===== config.mk =====
export PLATFORM = ihp-sg13g2
export DESIGN_NAME = bitstream_serializer
export DESIGN_NICKNAME = d
export VERILOG_FILES = /design/src/rtl/bitstream_serializer.sv
export SDC_FILE = /design/constraint.sdc
export NUM_CORES = 1
export LEC_CHECK = 0
export ABC_AREA = 1
export BUFFER_PORTS_ARGS = -buffer_cell sg13g2_buf_2
export CAP_MARGIN = 25
export CORE_MARGIN = 20
export CORE_UTILIZATION = 50
export CTS_CLUSTER_DIAMETER = 80
export DETAILED_ROUTE_END_ITERATION = 16
export GPL_TIMING_DRIVEN = 1
export PLACE_DENSITY_LB_ADDON = 0.1
export SLEW_MARGIN = 25
export SYNTH_ARGS = -nofsm -noshare
export SYNTH_HDL_FRONTEND = slang
export SYNTH_SLANG_ARGS = --single-unit

===== constraint.sdc =====
create_clock -name clk -period 0.8 [get_ports clk]
set_clock_uncertainty 0.05 [all_clocks]
set_input_delay 0.16 -clock clk [delete_from_list [all_inputs] [get_ports clk]]
set_output_delay 0.16 -clock clk [all_outputs]
set_load 0.01 [all_outputs]

===== src/rtl/bitstream_serializer.sv =====
// Parallel-in/serial-out stage feeding the serial sequence detector.
// A one-word hold register lets consecutive words stream without an idle gap.
module bitstream_serializer #(
    parameter int   WIDTH     = 8,
    parameter bit   MSB_FIRST = 1'b1,
    parameter logic IDLE_BIT  = 1'b1
) (
    input  logic             clk,
    input  logic             reset,
    input  logic [WIDTH-1:0] din,
    input  logic             din_valid,
    output logic             din_ready,
    output logic             bitstream,
    output logic             bit_valid,
    output logic             word_done,
    output logic             busy
);

    localparam int CW = $clog2(WIDTH);
    localparam logic [CW-1:0] LAST = CW'(WIDTH - 1);

    typedef enum logic {
        IDLE  = 1'b0,
        SHIFT = 1'b1
    } state_t;

    state_t           state_r, state_s;
    logic [WIDTH-1:0] sreg_r, sreg_s;
    logic [WIDTH-1:0] hold_r, hold_s;
    logic             hold_full_r, hold_full_s;
    logic [CW-1:0]    cnt_r, cnt_s;

    function automatic logic [WIDTH-1:0] shift_word(input logic [WIDTH-1:0] w);
        logic [WIDTH-1:0] r;
        if (MSB_FIRST) begin
            r = {w[WIDTH-2:0], 1'b0};
        end else begin
            r = {1'b0, w[WIDTH-1:1]};
        end
        return r;
    endfunction

    function automatic logic out_bit(input logic [WIDTH-1:0] w);
        logic b;
        if (MSB_FIRST) begin
            b = w[WIDTH-1];
        end else begin
            b = w[0];
        end
        return b;
    endfunction

    // Next-state logic: shifter, word counter, hold register and handshake.
    always_comb begin
        state_s     = state_r;
        sreg_s      = sreg_r;
        cnt_s       = cnt_r;
        hold_s      = hold_r;
        hold_full_s = hold_full_r;
        case (state_r)
            IDLE: begin
                if (hold_full_r) begin
                    sreg_s      = hold_r;
                    hold_full_s = 1'b0;
                    cnt_s       = '0;
                    state_s     = SHIFT;
                end else begin
                    state_s = IDLE;
                end
            end
            SHIFT: begin
                if (cnt_r != LAST) begin
                    sreg_s = shift_word(sreg_r);
                    cnt_s  = cnt_r + 1'b1;
                end else if (hold_full_r) begin
                    // Next word follows the last bit with no gap.
                    sreg_s      = hold_r;
                    hold_full_s = 1'b0;
                    cnt_s       = '0;
                end else begin
                    state_s = IDLE;
                    cnt_s   = '0;
                end
            end
            default: begin
                state_s = IDLE;
                cnt_s   = '0;
            end
        endcase
        // hold is only consumed while full, so a refill never collides with a read.
        if (din_valid && !hold_full_r) begin
            hold_s      = din;
            hold_full_s = 1'b1;
        end else begin
            hold_s = hold_s;
        end
    end

    // State registers; outputs are registered from the next-state values.
    always_ff @(posedge clk or negedge reset) begin
        if (!reset) begin
            state_r     <= IDLE;
            sreg_r      <= '0;
            cnt_r       <= '0;
            hold_r      <= '0;
            hold_full_r <= 1'b0;
            din_ready   <= 1'b1;
            bit_valid   <= 1'b0;
            bitstream   <= IDLE_BIT;
            word_done   <= 1'b0;
            busy        <= 1'b0;
        end else begin
            state_r     <= state_s;
            sreg_r      <= sreg_s;
            cnt_r       <= cnt_s;
            hold_r      <= hold_s;
            hold_full_r <= hold_full_s;
            din_ready   <= !hold_full_s;
            bit_valid   <= (state_s == SHIFT);
            bitstream   <= (state_s == SHIFT) ? out_bit(sreg_s) : IDLE_BIT;
            word_done   <= (state_s == SHIFT) && (cnt_s == LAST);
            busy        <= (state_s == SHIFT) || hold_full_s;
        end
    end

endmodule


; Word-level counts from Yosys, hierarchy flattened
; Cells that the tools add are included.
[classes]
muxes = 13
eq_ne = 2
n_addsub = 1
n_reduce_logical = 5
n_bitwise = 1
[ops]
columns = cell, count
row1 = $mux 8, 2
row2 = $pmux 8 s2, 1
row3 = $mux 3, 2
row4 = $pmux 3 s2, 1
row5 = $mux 1, 5
row6 = $pmux 1 s2, 2
row7 = $add 3x1->3 const B, 1
row8 = $eq 3x3->1 const B, 1
row9 = $ne 3x3->1 const B, 1
row10 = $logic_and 1x1->1, 2
row11 = $logic_not 1->1, 2
row12 = $logic_or 1x1->1, 1
row13 = $not 1->1, 1
[totals]
word_cells = 31
register_bits = 25
out_inout_bits = 5

; Longest topological paths before layout
[logic_depth]
ltp_word = 5
depth_mapped = 6
mapped_depth_nobuf = 6

; Least setup slack after synthesis
; OpenSTA, ideal clock, no wires.
[synth_timing]
path_kind = register to register
start = register state_r
end = register sreg_r[1]
path_slack_ns = -0.004
setup_time_ns = 0.119
n_path_buf = 1
path_stages_with_launch = 7
t_arrival_ns = 0.635
required_ns = 0.631
cell_sequence = dfrbpq_1 -> nand2b_1 -> buf_8 -> nand2_2 -> nand2b_1 -> nand2_1 -> nand2_1
[synth_between]
elab_chain_len = 2
[synth_lines]
columns = element, line
row1 = from (decl), 27  ; state_t state_r, state_s;
row2 = from (signal assigned), 113  ; state_r <= state_s;
row3 = $not 1->1, -
row4 = $pmux 8 s2 (*), 60  ; case (state_r)
row5 = to (signal assigned), 114  ; sreg_r <= sreg_s;
row6 = to (decl), 28  ; logic [WIDTH-1:0] sreg_r, sreg_s;
; Mark *: on every way between the ends. The rest lies on a longest branch, timed or not.
; A chain may end at the register's enable or synchronous reset.

; Final worst setup path
[layout_timing]
start = register state_r
end = register sreg_r[6]
; Same word-level chain as after synthesis.

==> summary.md <==
| Metric | Value |
|---|---|
| Synth-to-layout area growth | `19.6%` |
| Synth cell types | `17` |
| Pre-CTS WS | `-0.0513 ns` |
| DR iter-0 viols | `52` |
| DP Area | `2280 um^2` |
| Most frequent cells in the layout | `27 x buf_2, 25 x nand2_1, 21 x dfrbpq_1` |
| Crit path max fanout | `6` |
| Failing checks | `setup timing` |
| Crit path DAT | `0.89 ns` |
| Tot Pwr | `4.65 mW` |
| Final max-slew violation count | `0` |
| FILL cells | `210` |
| Synthesized area per cell | `18.9 um^2` |
| Wire length on Metal2 | `1780 um` |
| P_leak | `98.4 nW` |
| First-pass GRT wire length | `4990 um` |
| Remaining global-route overflow | `0` |
| Post-Layout Cell Count | `150` |
| Main combinational cell family by area after synthesis | `simple AND/OR/NAND/NOR gates` |
| Fin crit period | `0.836 ns` |
| GRT Util Overall | `4.42%` |
| Die Height | `104 um` |
| Reg2reg setup slack | `-0.04 ns` |
| Crit end category | `flop` |
| Complex-gate fraction of the synthesized area | `1.78%` |
| Post-DP HPWL | `2330 um` |
| Metal3 routed WL | `1350 um` |
| Standard-cell row count | `16` |
| Worst-Margin Slew | `0.135 ns` |
| Worst hold path type | `input pin to flop` |
| Hold Path Sink | `busy$_DFF_PN0_` |
| Final Hold Vio Count | `0` |
| Initial Utilization | `53.2%` |
| Number of global-route vias before repair | `801` |
| Mux cell area share after synthesis | `7.12%` |
| Commonest non-fill, non-tap cell in the layout | `buf_2` |
| Post-synthesis simple-gate area fraction | `25.2%` |
| CP Class | `flop to flop` |
| Die width | `104 um` |
| Yosys warns | `1` |
| Mapped Area | `2040 um^2` |
| Fin crit share | `104%` |
| Pins over their fanout limit | `0` |
| # diodes | `0` |
| TritonCTS Buffers | `5` |
| Fmax | `1.20 GHz` |
| Synth area leaders | `dfrbpq_1 60%, nand2_1 11%, mux2_1 7.1%` |
| Clock Latency Late Sink | `0.21 ns` |
| Detailed Routing Iterations Pass 1 | `4` |
| Post-synth top area share | `60.1%` |
| Routed wl Metal4 | `11 um` |
| MaxCap Viol Count | `0` |
| Antenna violations before repair | `0` |
| H-tree depth | `2` |
| Setup TNS | `-0.273 ns` |
| P per Cell Area | `1910 nW/um^2` |
| XOR/XNOR Fraction of Synth Area | `0%` |
| Seq/Total Area, Yosys | `60.1%` |
| Setup ws final | `-0.0356 ns` |
| Fraction of layout cells with a size suffix above 1 | `32.7%` |
| Largest net degree at the start of global routing | `9` |
| Hold path depth | `2` |
| Num ports | `16` |
| Tap Count | `0` |
| Synth Instances | `108` |
| Worst r2r dst | `sreg_r[6]$_DFF_PN0_` |
| Vias/cell | `5.32` |
| RSZ-0062 raised after global routing | `true` |
| Syn nets | `119` |
| Final instance area | `2440 um^2` |
| Antenna Nets Post-Route | `0` |
| Critical Path Start Type | `flop` |
| GPL Wtd Cong | `0.488` |
| Clock Tree Buf Depth | `2` |
| CTS clock-pin slew for the worst setup and hold paths | `0.08 ns` |
| Min-delay src | `din_valid` |
| Core Box Area | `3830 um^2` |
| Slew margin rel. | `94.6%` |
| Worst endpoint required time | `0.85 ns` |
| # setup viols final | `11` |
| Via count | `798` |
| R2R cell count | `7` |
| Root buffer cell | `buf_2` |
| Final core utilization | `63.6%` |
| CTS tree | `done` |
| Die ar. | `10,800 um^2` |
| Max IR drop VDD | `16.4 mV` |
| Final nets | `160` |
| Yosys top cell by area | `dfrbpq_1` |
| Num Clock Sinks | `25` |
| Register bit total from synthesis | `25` |
| Status | `complete, but fails checks` |
| PortBufs | `15` |
| WL/cell | `20.9 um` |
| Worst hold slack | `0.0755 ns` |
| Total Wirelength | `3140 um` |
| Worst r2r src | `state_r$_DFF_PN0_` |
| Residual DRC | `0` |
| Dpl cells | `138` |
==> state kept, by name (all words and copies together) (netlist names) <==
| register | flops |
|---|---|
| hold_r | 8 |
| sreg_r | 8 |
| cnt_r | 3 |
| word_done | 1 |
| busy | 1 |
| hold_full_r | 1 |
| din_ready | 1 |
| state_r | 1 |
| bitstream | 1 |
==> logic make-up (layout without fill, tap and decap cells) <==
family | after synthesis | in the layout
DFF | 25 | 25
AOI/OAI and AO/OA | 4 | 4
buffers and inverters | 11 | 53
and+or+nand+nor | 60 | 60
muxes | 8 | 8
==> per-layer routing <==
layer / up-vias / global-route usage, % / share of wire (%)
Metal1: 456 / - / -
Metal4: 0 / 0 / 0.35
Metal3: 6 / 6.63 / 43
Metal5: - / 0 / 0
Metal2: 336 / 11.7 / 57
==> area by class of cell <==
class	instances	area, um^2	area share (%)
Sequential cell	25	1230	50.5
Multi-Input combinational cell	72	722	29.6
Timing Repair Buffer	39	388	15.9
Clock inverter	3	16.3	0.670
Clock buffer	5	45.4	1.86
Inverter	6	34.5	1.41
==> worst max-delay path by stage <==
stage / to / slack (ns) / cells past startpoint / startpoint
after global routing: sreg_r[1]$_DFF_PN0_ / -0.1 / 7 / state_r$_DFF_PN0_
after detailed placement: sreg_r[1]$_DFF_PN0_ / -0.05 / 6 / cnt_r[2]$_DFF_PN0_
after CTS: sreg_r[1]$_DFF_PN0_ / -0.02 / 7 / state_r$_DFF_PN0_
final: sreg_r[6]$_DFF_PN0_ / -0.04 / 7 / state_r$_DFF_PN0_
after floorplan: sreg_r[1]$_DFF_PN0_ / 0.04 / 6 / state_r$_DFF_PN0_
after global placement: sreg_r[1]$_DFF_PN0_ / -0.01 / 6 / cnt_r[2]$_DFF_PN0_
==> Yosys cell counts <==
master	number
nand2_1	30
dfrbpq_1	25
mux2_1	8
nand3_1	8
nand2b_1	7
nand4_1	7
inv_1	5
nand2_2	5
o21ai_1	3
buf_4	2
buf_8	2
a21oi_1	1
buf_2	1
inv_2	1
nor2_1	1
nor2b_2	1
or2_1	1
==> worst max-delay path, cell delays in order (launching register included) <==
cell and delay, ns:
dfrbpq_2 0.21, buf_1 0.08, nand2_2 0.08, nand2_2 0.07, buf_8 0.09, nand2b_1 0.06
nand2_1 0.04, nand2_1 0.05
==> where the power goes <==
part / internal (mW) / switching, mW / total [mW]
combinational: 0.794 / 0.813 / 1.61
sequential: 2.48 / 0.171 / 2.65
clock: 0.137 / 0.260 / 0.396
total: 3.41 / 1.24 / 4.65
==> what timing repair did <==
item | CTS | global route
hold buffers | 0 | 0
resized for setup | 4 | 13
endpoints found under the setup margin | 14 | 19
setup buffers | 2 | 2
pin swaps | 2 | 3
cloned | 0 | 0
(Power assumes the default switching activity.)
